### src/rtl/ccd_frame_sender_pkg.sv
// Shared types and constants for the CCD frame sender: FSM states, packet
// framing bytes and default sizing.
package ccd_frame_sender_pkg;

  typedef enum logic [3:0] {
    ST_IDLE,
    ST_HDR0,
    ST_HDR1,
    ST_SEQ,
    ST_LENH,
    ST_LENL,
    ST_RD,
    ST_RDW,
    ST_PIX,
    ST_CSUM,
    ST_TAIL
  } state_t;

  localparam logic [7:0] PKT_HDR0 = 8'hA5;
  localparam logic [7:0] PKT_HDR1 = 8'h5A;
  localparam logic [7:0] PKT_TAIL = 8'h0D;

  localparam int HDR_LEN     = 5;
  localparam int PIXELS_DEF  = 1024;
  localparam int TIMEOUT_DEF = 4096;

endpackage

### src/rtl/ccd_frame_sender_if.sv
// Pixel FIFO read port plus UART byte stream, bundled as seen by the sender.
interface ccd_frame_sender_if;

  logic       rdreq;
  logic [7:0] q;
  logic       rdempty;
  logic [7:0] tx_data;
  logic       tx_valid;
  logic       tx_ready;

  modport master (
    output rdreq, tx_data, tx_valid,
    input  q, rdempty, tx_ready
  );

  modport slave (
    input  rdreq, tx_data, tx_valid,
    output q, rdempty, tx_ready
  );

endinterface

### src/rtl/ccd_pkt_checksum.sv
// 8-bit wrap-around byte accumulator with synchronous clear and add enable.
module ccd_pkt_checksum (
  input  logic       clk,
  input  logic       rst,
  input  logic       clear,
  input  logic       add_en,
  input  logic [7:0] din,
  output logic [7:0] sum
);

  always_ff @(posedge clk) begin
    if (rst || clear) begin
      sum <= 8'h00;
    end else if (add_en) begin
      sum <= sum + din;
    end
  end

endmodule

### src/rtl/ccd_frame_sender.sv
// Drains one frame from the pixel FIFO per serialsend_flag rising edge and
// streams it to the UART as HDR0 HDR1 SEQ LENH LENL pixels CSUM TAIL.
module ccd_frame_sender
  import ccd_frame_sender_pkg::*;
#(
  parameter int         PIXELS  = PIXELS_DEF,
  parameter logic [7:0] HDR0    = PKT_HDR0,
  parameter logic [7:0] HDR1    = PKT_HDR1,
  parameter logic [7:0] TAIL    = PKT_TAIL,
  parameter int         TIMEOUT = TIMEOUT_DEF
) (
  input  logic                clk,
  input  logic                rst,
  input  logic                serialsend_flag,
  ccd_frame_sender_if.master  bus,
  output logic                busy,
  output logic                err_underrun,
  output logic [7:0]          frame_seq
);

  localparam int              EW         = $clog2(TIMEOUT + 1);
  localparam logic [15:0]     LEN        = 16'(PIXELS);
  localparam logic [11:0]     LAST_PIX   = 12'(PIXELS - 1);
  localparam logic [EW-1:0]   EMPTY_LAST = EW'(TIMEOUT - 1);

  state_t          state;
  logic            flag_d;
  logic            pad;
  logic [11:0]     pix_cnt;
  logic [EW-1:0]   empty_cnt;
  logic [7:0]      csum;
  logic            xfer;
  logic            start_edge;
  logic            csum_clear;
  logic            csum_add;

  assign xfer       = bus.tx_valid && bus.tx_ready;
  assign start_edge = serialsend_flag && !flag_d;
  assign csum_clear = (state == ST_IDLE) && start_edge;
  assign csum_add   = xfer && (state inside {ST_SEQ, ST_LENH, ST_LENL, ST_PIX});

  // Read request is issued in the RD cycle itself so q is valid during RDW;
  // gating on rdempty keeps the FIFO from ever being read while empty.
  assign bus.rdreq = (state == ST_RD) && !bus.rdempty;

  ccd_pkt_checksum u_csum (
    .clk    (clk),
    .rst    (rst),
    .clear  (csum_clear),
    .add_en (csum_add),
    .din    (bus.tx_data),
    .sum    (csum)
  );

  always_ff @(posedge clk) begin
    if (rst) begin
      state        <= ST_IDLE;
      flag_d       <= 1'b0;
      busy         <= 1'b0;
      bus.tx_valid <= 1'b0;
      bus.tx_data  <= 8'h00;
      err_underrun <= 1'b0;
      frame_seq    <= 8'h00;
      pad          <= 1'b0;
      pix_cnt      <= 12'd0;
      empty_cnt    <= '0;
    end else begin
      flag_d       <= serialsend_flag;
      err_underrun <= 1'b0;
      case (state)
        ST_IDLE: if (start_edge) begin
          state        <= ST_HDR0;
          busy         <= 1'b1;
          bus.tx_data  <= HDR0;
          bus.tx_valid <= 1'b1;
        end
        ST_HDR0: if (xfer) begin
          state       <= ST_HDR1;
          bus.tx_data <= HDR1;
        end
        ST_HDR1: if (xfer) begin
          state       <= ST_SEQ;
          bus.tx_data <= frame_seq;
        end
        ST_SEQ: if (xfer) begin
          state       <= ST_LENH;
          bus.tx_data <= LEN[15:8];
        end
        ST_LENH: if (xfer) begin
          state       <= ST_LENL;
          bus.tx_data <= LEN[7:0];
        end
        ST_LENL: if (xfer) begin
          state        <= ST_RD;
          bus.tx_valid <= 1'b0;
        end
        // Starvation counter only advances while waiting here; hitting the
        // limit switches the rest of the frame to zero padding.
        ST_RD: begin
          if (!bus.rdempty) begin
            empty_cnt <= '0;
            state     <= ST_RDW;
          end else if (empty_cnt == EMPTY_LAST) begin
            pad          <= 1'b1;
            err_underrun <= 1'b1;
            bus.tx_data  <= 8'h00;
            bus.tx_valid <= 1'b1;
            state        <= ST_PIX;
          end else begin
            empty_cnt <= empty_cnt + 1'b1;
          end
        end
        ST_RDW: begin
          bus.tx_data  <= bus.q;
          bus.tx_valid <= 1'b1;
          state        <= ST_PIX;
        end
        ST_PIX: if (xfer) begin
          pix_cnt <= pix_cnt + 12'd1;
          if (pix_cnt == LAST_PIX) begin
            state       <= ST_CSUM;
            bus.tx_data <= csum + bus.tx_data;
          end else if (pad) begin
            bus.tx_data <= 8'h00;
          end else begin
            state        <= ST_RD;
            bus.tx_valid <= 1'b0;
          end
        end
        ST_CSUM: if (xfer) begin
          state       <= ST_TAIL;
          bus.tx_data <= TAIL;
        end
        ST_TAIL: if (xfer) begin
          state        <= ST_IDLE;
          bus.tx_valid <= 1'b0;
          busy         <= 1'b0;
          frame_seq    <= frame_seq + 8'd1;
          pad          <= 1'b0;
          pix_cnt      <= 12'd0;
          empty_cnt    <= '0;
        end
        default: state <= ST_IDLE;
      endcase
    end
  end

endmodule

### src/flat_wrapper.sv
// flat-port wrapper written by rule: the top's interface ports become plain ports
module ccd_frame_sender_flat import ccd_frame_sender_pkg::*;
#(
  parameter int         PIXELS  = PIXELS_DEF,
  parameter logic [7:0] HDR0    = PKT_HDR0,
  parameter logic [7:0] HDR1    = PKT_HDR1,
  parameter logic [7:0] TAIL    = PKT_TAIL,
  parameter int         TIMEOUT = TIMEOUT_DEF
)
  (clk, rst, serialsend_flag, busy, err_underrun, frame_seq, bus_rdreq, bus_tx_data, bus_tx_valid, bus_q, bus_rdempty, bus_tx_ready);
  ccd_frame_sender_if bus_i ();
  input  logic clk;
  input  logic rst;
  input  logic serialsend_flag;
  output logic busy;
  output logic err_underrun;
  output logic [7:0] frame_seq;
  output wire logic [$bits(bus_i.rdreq)-1:0] bus_rdreq;
  output wire logic [$bits(bus_i.tx_data)-1:0] bus_tx_data;
  output wire logic [$bits(bus_i.tx_valid)-1:0] bus_tx_valid;
  input wire logic [$bits(bus_i.q)-1:0] bus_q;
  input wire logic [$bits(bus_i.rdempty)-1:0] bus_rdempty;
  input wire logic [$bits(bus_i.tx_ready)-1:0] bus_tx_ready;
  assign bus_rdreq = bus_i.rdreq;
  assign bus_tx_data = bus_i.tx_data;
  assign bus_tx_valid = bus_i.tx_valid;
  assign bus_i.q = bus_q;
  assign bus_i.rdempty = bus_rdempty;
  assign bus_i.tx_ready = bus_tx_ready;
  ccd_frame_sender #(.PIXELS(PIXELS), .HDR0(HDR0), .HDR1(HDR1), .TAIL(TAIL), .TIMEOUT(TIMEOUT)) u_core (.clk(clk), .rst(rst), .serialsend_flag(serialsend_flag), .bus(bus_i), .busy(busy), .err_underrun(err_underrun), .frame_seq(frame_seq));
endmodule
### config.mk
export PLATFORM = ihp-sg13g2
export DESIGN_NAME = ccd_frame_sender_flat
export DESIGN_NICKNAME = d
export VERILOG_FILES = /design/src/rtl/ccd_frame_sender_pkg.sv /design/src/rtl/ccd_frame_sender_if.sv /design/src/rtl/ccd_pkt_checksum.sv /design/src/rtl/ccd_frame_sender.sv /design/src/flat_wrapper.sv
export SDC_FILE = /design/constraint.sdc
export NUM_CORES = 1
export LEC_CHECK = 0
export ABC_AREA = 0
export BUFFER_PORTS_ARGS = -buffer_cell sg13g2_buf_2
export CORE_ASPECT_RATIO = 0.5
export CORE_MARGIN = 25
export CORE_UTILIZATION = 56
export CTS_BUF_LIST = sg13g2_buf_4
export DETAILED_ROUTE_END_ITERATION = 6
export PLACE_DENSITY = 0.77
export RECOVER_POWER = 50
export SLEW_MARGIN = 20
export SYNTH_ARGS = -nofsm -noshare
export SYNTH_HDL_FRONTEND = slang
export SYNTH_SLANG_ARGS = --single-unit
### constraint.sdc
create_clock -name clk -period 1.8 [get_ports clk]
set_input_delay 0.09 -clock clk [delete_from_list [all_inputs] [get_ports clk]]
set_output_delay 0.09 -clock clk [all_outputs]
set_load 0.005 [all_outputs]
==> results.json, run 1 <==
{
  "worst_setup_path_start_kind": "flop",
  "cts-root-buf": "buf_4",
  "syn_area_sq_um": 7060,
  "grt_max_degree": 17,
  "grt.total_usage_pct": 6.58,
  "dieHeight_um": 129,
  "finalClockSkew_ns": 0.0120,
  "rsz0062_at_grt": "no",
  "vias": 3475,
  "cts.sinks": 58,
  "crit_fanout": 7,
  "crit_required_ns": 1.98,
  "synthFlopType": "dfrbpq_1",
  "fmax_mhz": 623,
  "ys_warn_count": 1,
  "crit_path_end_kind": "flop",
  "grt_pass1_wl_um": 20000,
  "coreArea_sq_um": 11900,
  "power.leakage_uw": 0.285,
  "place_hpwl_um": 9630,
  "post_cts.repair.setup_buffers": 0,
  "violations": "max-fanout violations",
  "wl_metal4_um": 500,
  "path_cells": "and4_1, nand3_1, nor2_1, a21o_2, and3_1, buf_1, nand4_1, nor2b_1",
  "tritoncts": "built",
  "ios": 33,
  "period_share_pct": 89.2,
  "hold_viol_final": 0,
  "synthCells": 479,
  "die_w_um": 209,
  "layout-drive-gt1-share_pct": 6.44,
  "tightest_slew_ns": 0.390,
  "syn_area_per_cell_sq_um": 14.7,
  "cts_buffers": 17,
  "n_tap_cell": 0,
  "ys_top_cells_by_area": "dfrbpq_1 (40%), a21oi_1 (7.3%), nor2_1 (6.3%)",
  "nets": 599,
  "clk_pin_slew_ns": 0.05,
  "n_antenna_cell": 0,
  "peakVddDrop_v": 0.00604,
  "routed_via_density": 5.89,
  "wirelength_um": 12400,
  "setup_viol": 0,
  "die-area_sq_um": 27000,
  "netlist.area_leader.share_pct": 40.3,
  "insertion_delay_ns": 0.29,
  "final_common_cell": "nor2_1",
  "hp-class": "primary input to flop",
  "clockBufferDepth": 2,
  "slew_headroom_pct": 84.5,
  "slew_viol_final": 0,
  "synth-seq-cells": 58,
  "drtAntennaViolNets": 0,
  "dr.pass1.iters": 5,
  "drt_iter0_markers": 214,
  "area_growth_pct": 9.92,
  "antenna_found_initial": 0,
  "top_layer_used": "Metal5",
  "avgRoutedWirePerCell_um": 21.0,
  "gp_congestion": 0.473,
  "drv_fanout": 1,
  "path_buf_inv": 1,
  "wirelength_metal2_um": 6160,
  "metal3_length_um": 5700,
  "cap_violations": 0,
  "io_buffers": 32,
  "final.setup.tns_ns": 0,
  "grt_pass1_vias": 3353,
  "crit_family": "simple AND/OR/NAND/NOR gates",
  "path_class": "flop to flop",
  "ys_seq_area_share_pct": 40.3,
  "finish.utilization_pct": 65.0,
  "power.density_nw_per_um2": 444,
  "grt-ovfl-total": 0,
  "start_util_pct": 59.1,
  "layout_min_cycle_time_ns": 1.61,
  "arrival_ns": 1.79,
  "worst_path_max_delay_cell": "dfrbpq_1",
  "htreeDepth": 4,
  "mostFrequentLayoutCells": "nor2_1 (63), dfrbpq_1 (58), tiehi (58)",
  "status": "complete, but fails checks",
  "rows": 20,
  "synth.largest_area_cell": "dfrbpq_1",
  "crit_path_max_incr_delay_ns": 0.23,
  "drc_errors": 0,
  "synth_cell_types": 36
}
==> stage by stage <==
stage | setup WS (ns) | instance area (sq um) | total power [uW] | std cells | hold WS, ns
after floorplan | 0.428 | 7470 | 2670 | 536 | 0.179
after global placement | 0.293 | 7510 | 2780 | 566 | 0.254
after detailed placement | 0.264 | 7510 | 2780 | 566 | 0.257
after CTS | 0.260 | 7810 | 3470 | 590 | 0.110
after global routing | 0.0537 | 7760 | 3630 | 590 | 0.0918
final | 0.194 | 7760 | 3440 | 590 | 0.127
==> where the power goes <==
| group | switching, uW | total, uW | internal (uW) |
|---|---|---|---|
| sequential | 71.5 | 1940 | 1860 |
| clock | 330 | 683 | 352 |
| combinational | 469 | 823 | 353 |
| total | 871 | 3440 | 2570 |
==> cells in the mapped netlist, types with 10 or more instances <==
master and count:
nor3_1 11, inv_1 21, xor2_1 11, nand4_1 10, buf_1 16, o21ai_1 35, nand3_1 16, dfrbpq_1 58
nand2_1 26, a21oi_1 57, xnor2_1 23, buf_8 10, and2_1 18, nor2_1 61, nand2b_1 14
==> registers in the layout, summed over array words and instances, names as in the netlist, 4 cells and up <==
name / flops
u_core.pix_cnt: 12
u_core.bus.tx_data: 8
u_core.empty_cnt: 13
u_core.state: 4
u_core.u_csum.sum: 8
u_core.frame_seq: 8
==> worst reg2reg max path: stages (launching register included) <==
cell and delay [ns]:
dfrbpq_1 0.23, and4_1 0.21, nand3_1 0.14, nor2_1 0.19, a21o_2 0.18, and3_1 0.21
buf_1 0.15, nand4_1 0.10, nor2b_1 0.09
==> final timing paths <==
check | from | endpoint | slack, ns | cells after the start
setup / recovery | u_core.empty_cnt[0]$_SDFFE_PP0P_ | u_core.bus.tx_data[4]$_SDFFE_PP0P_ | 0.19 | 8
hold / removal | rst | u_core.empty_cnt[1]$_SDFFE_PP0P_ | 0.13 | 3
setup reg to reg | u_core.empty_cnt[0]$_SDFFE_PP0P_ | u_core.bus.tx_data[4]$_SDFFE_PP0P_ | 0.19 | 8
hold reg to reg | u_core.empty_cnt[12]$_SDFFE_PP0P_ | u_core.empty_cnt[12]$_SDFFE_PP0P_ | 0.29 | 2
==> metal layers <==
layer | vias up | GRT usage (%)
Metal5 | - | 0
Metal4 | 3 | 0
Metal3 | 110 | 10.9
Metal2 | 1533 | 16.0
Metal1 | 1829 | -
==> layout make-up <==
class | instances | area, sq um
Clock buffer | 17 | 247
Inverter | 22 | 122
Clock inverter | 6 | 32.7
Multi-Input combinational cell | 361 | 3570
Fill cell | 646 | 4180
Timing Repair Buffer | 68 | 524
Tie cell | 58 | 421
Sequential cell | 58 | 2840
==> cells by family after synthesis <==
| family | Yosys count | share of synthesized area, % |
|---|---|---|
| flip-flops | 58 | 40.3 |
| buffers and inverters | 59 | 8.95 |
| multiplexers | 5 | 1.29 |
| other | 1 | 0.103 |
| AND/OR/NAND/NOR | 206 | 26.3 |
| AO/OA/AOI/OAI | 116 | 16.1 |
| XOR/XNOR | 34 | 6.99 |
==> timing repair <==
item,CTS,global route
hold endpoints to repair,1,0
hold buffers,1,0
gates resized for setup,0,0
Note: power is estimated with default switching activity, not from simulation.
==> run 2, diff against run 1 <==
==> constraint.sdc (replaced) <==
create_clock -name clk -period 1.8 [get_ports clk]
set_input_delay 0.36 -clock clk [delete_from_list [all_inputs] [get_ports clk]]
set_output_delay 0.36 -clock clk [all_outputs]
set_load 0.005 [all_outputs]
==> run 2 against run 1 <==
Net effect: the flow still finishes with violations (max-fanout violations); routed wire length up 2.3%; clock power about the same; setup slack better by 0.015 ns; via count shrank 1.3%; non-clock buffer count shrank 4; global-route usage up 0.16 points; register-to-register slack better by 0.02 ns; die area unchanged; critical endpoint is now u_core.bus.tx_data[0]$_SDFFE_PP0P_; largest cell class unchanged.
==> results.json, run 2 (synthesis gave the netlist of run 1 again) <==
{
  "hold_viol_final": 0,
  "power.density_nw_per_um2": 446,
  "mostFrequentLayoutCells": "nor2_1 (62), dfrbpq_1 (58), tiehi (58)",
  "io_buffers": 32,
  "ctsResizeCount": 0,
  "arrival_ns": 1.75,
  "crit_path_max_incr_delay_ns": 0.24,
  "place_hpwl_um": 9680,
  "path_class": "flop to flop",
  "cts-root-buf": "buf_4",
  "cts_hold_buf": 0,
  "post_cts.repair.setup_buffers": 0,
  "grt.total_usage_pct": 6.74,
  "worst_path_max_delay_cell": "dfrbpq_1",
  "layout_setup_ws_ns": 0.210,
  "drt_iter0_markers": 266,
  "min_from": "serialsend_flag",
  "drc_errors": 0,
  "power_frac_clock_pct": 19.8,
  "swShare_pct": 25.5,
  "crit_family": "simple AND/OR/NAND/NOR gates",
  "rows": 20,
  "avgRoutedWirePerCell_um": 21.6,
  "coreArea_sq_um": 11900,
  "rsz0062_at_grt": "no",
  "tightest_slew_ns": 0.339,
  "gp_congestion": 0.464,
  "crit_path_end_kind": "flop",
  "comb_power_share_pct": 23.8,
  "drv_fanout": 1,
  "die-area_sq_um": 27000,
  "power_switching_uw": 878,
  "timing.rr.end": "u_core.bus.tx_data[0]$_SDFFE_PP0P_",
  "tritoncts": "built",
  "cp.depth": 8,
  "grt_max_degree": 17,
  "status": "complete, but fails checks",
  "htreeDepth": 4,
  "final_cells": 586,
  "clockBufferDepth": 2,
  "intPower_uw": 2560,
  "cts_buffers": 17,
  "drtAntennaViolNets": 0,
  "cts.sinks": 58,
  "die_w_um": 209,
  "vias": 3430,
  "crit_fanout": 7,
  "seqPwrFrac_pct": 56.5,
  "finalClockSkew_ns": 0.00773,
  "crit_required_ns": 1.96,
  "slew_headroom_pct": 86.5,
  "wirelength_um": 12700,
  "dr.pass1.iters": 4,
  "insertion_delay_ns": 0.29,
  "worstHoldEndpoint": "u_core.flag_d$_SDFF_PP0_",
  "peakVddDrop_v": 0.0125,
  "clk_pin_slew_ns": 0.04,
  "violations": "max-fanout violations",
  "reg2reg_from": "u_core.empty_cnt[0]$_SDFFE_PP0P_",
  "area_growth_pct": 9.43,
  "final.setup.tns_ns": 0,
  "nets": 595,
  "final_common_cell": "nor2_1",
  "n_antenna_cell": 0,
  "r2r_slack_ns": 0.21,
  "layout-drive-gt1-share_pct": 6.66,
  "reg2reg_depth": 8,
  "antenna_found_initial": 0,
  "largest_reg_flops": 13,
  "worst_setup_path_start_kind": "flop",
  "path_cells": "and4_1, nand3_1, nor2_2, a21o_2, and3_1, buf_1, a21o_1, a21oi_1",
  "slew_viol_final": 0,
  "regMostFlops": "u_core.empty_cnt",
  "routed_via_density": 5.85,
  "ios": 33,
  "biggestRegsByFlops": "u_core.empty_cnt (13), u_core.pix_cnt (12)",
  "place_ws_ns": 0.132,
  "power.leakage_uw": 0.290,
  "grt_pass1_wl_um": 20700,
  "grt_pass1_vias": 3420,
  "setup_viol": 0,
  "worstHoldPathCells": 2,
  "placedCellCount": 563,
  "fmax_mhz": 629,
  "path_buf_inv": 1,
  "grt-ovfl-total": 0,
  "hp-class": "primary input to flop",
  "period_share_pct": 88.4,
  "layout_min_cycle_time_ns": 1.59,
  "start_util_pct": 59.1,
  "cap_violations": 0,
  "n_tap_cell": 0,
  "dieHeight_um": 129
}
-- run 2: changes by cell type in the layout (fill, tap and decap cells not counted), sizes merged --
cell,previous run,this run
buf,84,81
dlygate4sd3,1,0
-- run 2: per-stage QoR --
| step | instance area [sq um] | power [uW] | hold WS (ns) | utilization (%) |
|---|---|---|---|---|
| 2_1_floorplan | 7470 | 2670 | 0.257 | - |
| 3_3_place_gp | 7480 | 2780 | 0.273 | 62.7 |
| 4_1_cts | 7760 | 3470 | 0.233 | 65.0 |
| 3_5_place_dp | 7480 | 2790 | 0.276 | 62.7 |
| 6_report | 7720 | 3440 | 0.244 | 64.7 |
| 5_1_grt | 7720 | 3630 | 0.207 | 64.7 |
-- run 2: worst max path at each step --
stage	start	to	slack [ns]
2_1_floorplan	bus_tx_ready	u_core.frame_seq[7]$_SDFFE_PP0P_	0.31
3_3_place_gp	bus_tx_ready	u_core.pix_cnt[9]$_SDFFE_PP0P_	0.17
3_5_place_dp	bus_tx_ready	u_core.pix_cnt[11]$_SDFFE_PP0P_	0.13
4_1_cts	u_core.empty_cnt[0]$_SDFFE_PP0P_	u_core.bus.tx_data[0]$_SDFFE_PP0P_	0.21
5_1_grt	u_core.empty_cnt[0]$_SDFFE_PP0P_	u_core.bus.tx_data[0]$_SDFFE_PP0P_	0.06
6_report	u_core.empty_cnt[0]$_SDFFE_PP0P_	u_core.bus.tx_data[0]$_SDFFE_PP0P_	0.21
-- run 2: per-layer routing --
| metal | GRT usage (%) | part of all wire [%] | wire length, um |
|---|---|---|---|
| Metal5 | 0 | 0 | 0 |
| Metal4 | 0.0509 | 3.1 | 391 |
| Metal3 | 10.9 | 45 | 5720 |
| Metal2 | 16.7 | 52 | 6550 |
-- run 2: power groups by stage --
stage | Combinational [uW] | Clock (uW) | Sequential, uW
after floorplan | 744 | 0 | 1930
after global placement | 814 | 0 | 1970
after detailed placement | 823 | 0 | 1960
after CTS | 829 | 699 | 1940
after global routing | 919 | 759 | 1960
final | 818 | 681 | 1940
-- run 2: layout make-up --
| cell class | instances | area [sq um] |
|---|---|---|
| multi-input combinational | 361 | 3570 |
| inverter | 22 | 122 |
| clock inverter | 6 | 32.7 |
| clock buffer | 17 | 247 |
| tie | 58 | 421 |
| fill | 630 | 4210 |
| timing repair buffer | 64 | 486 |
| sequential | 58 | 2840 |
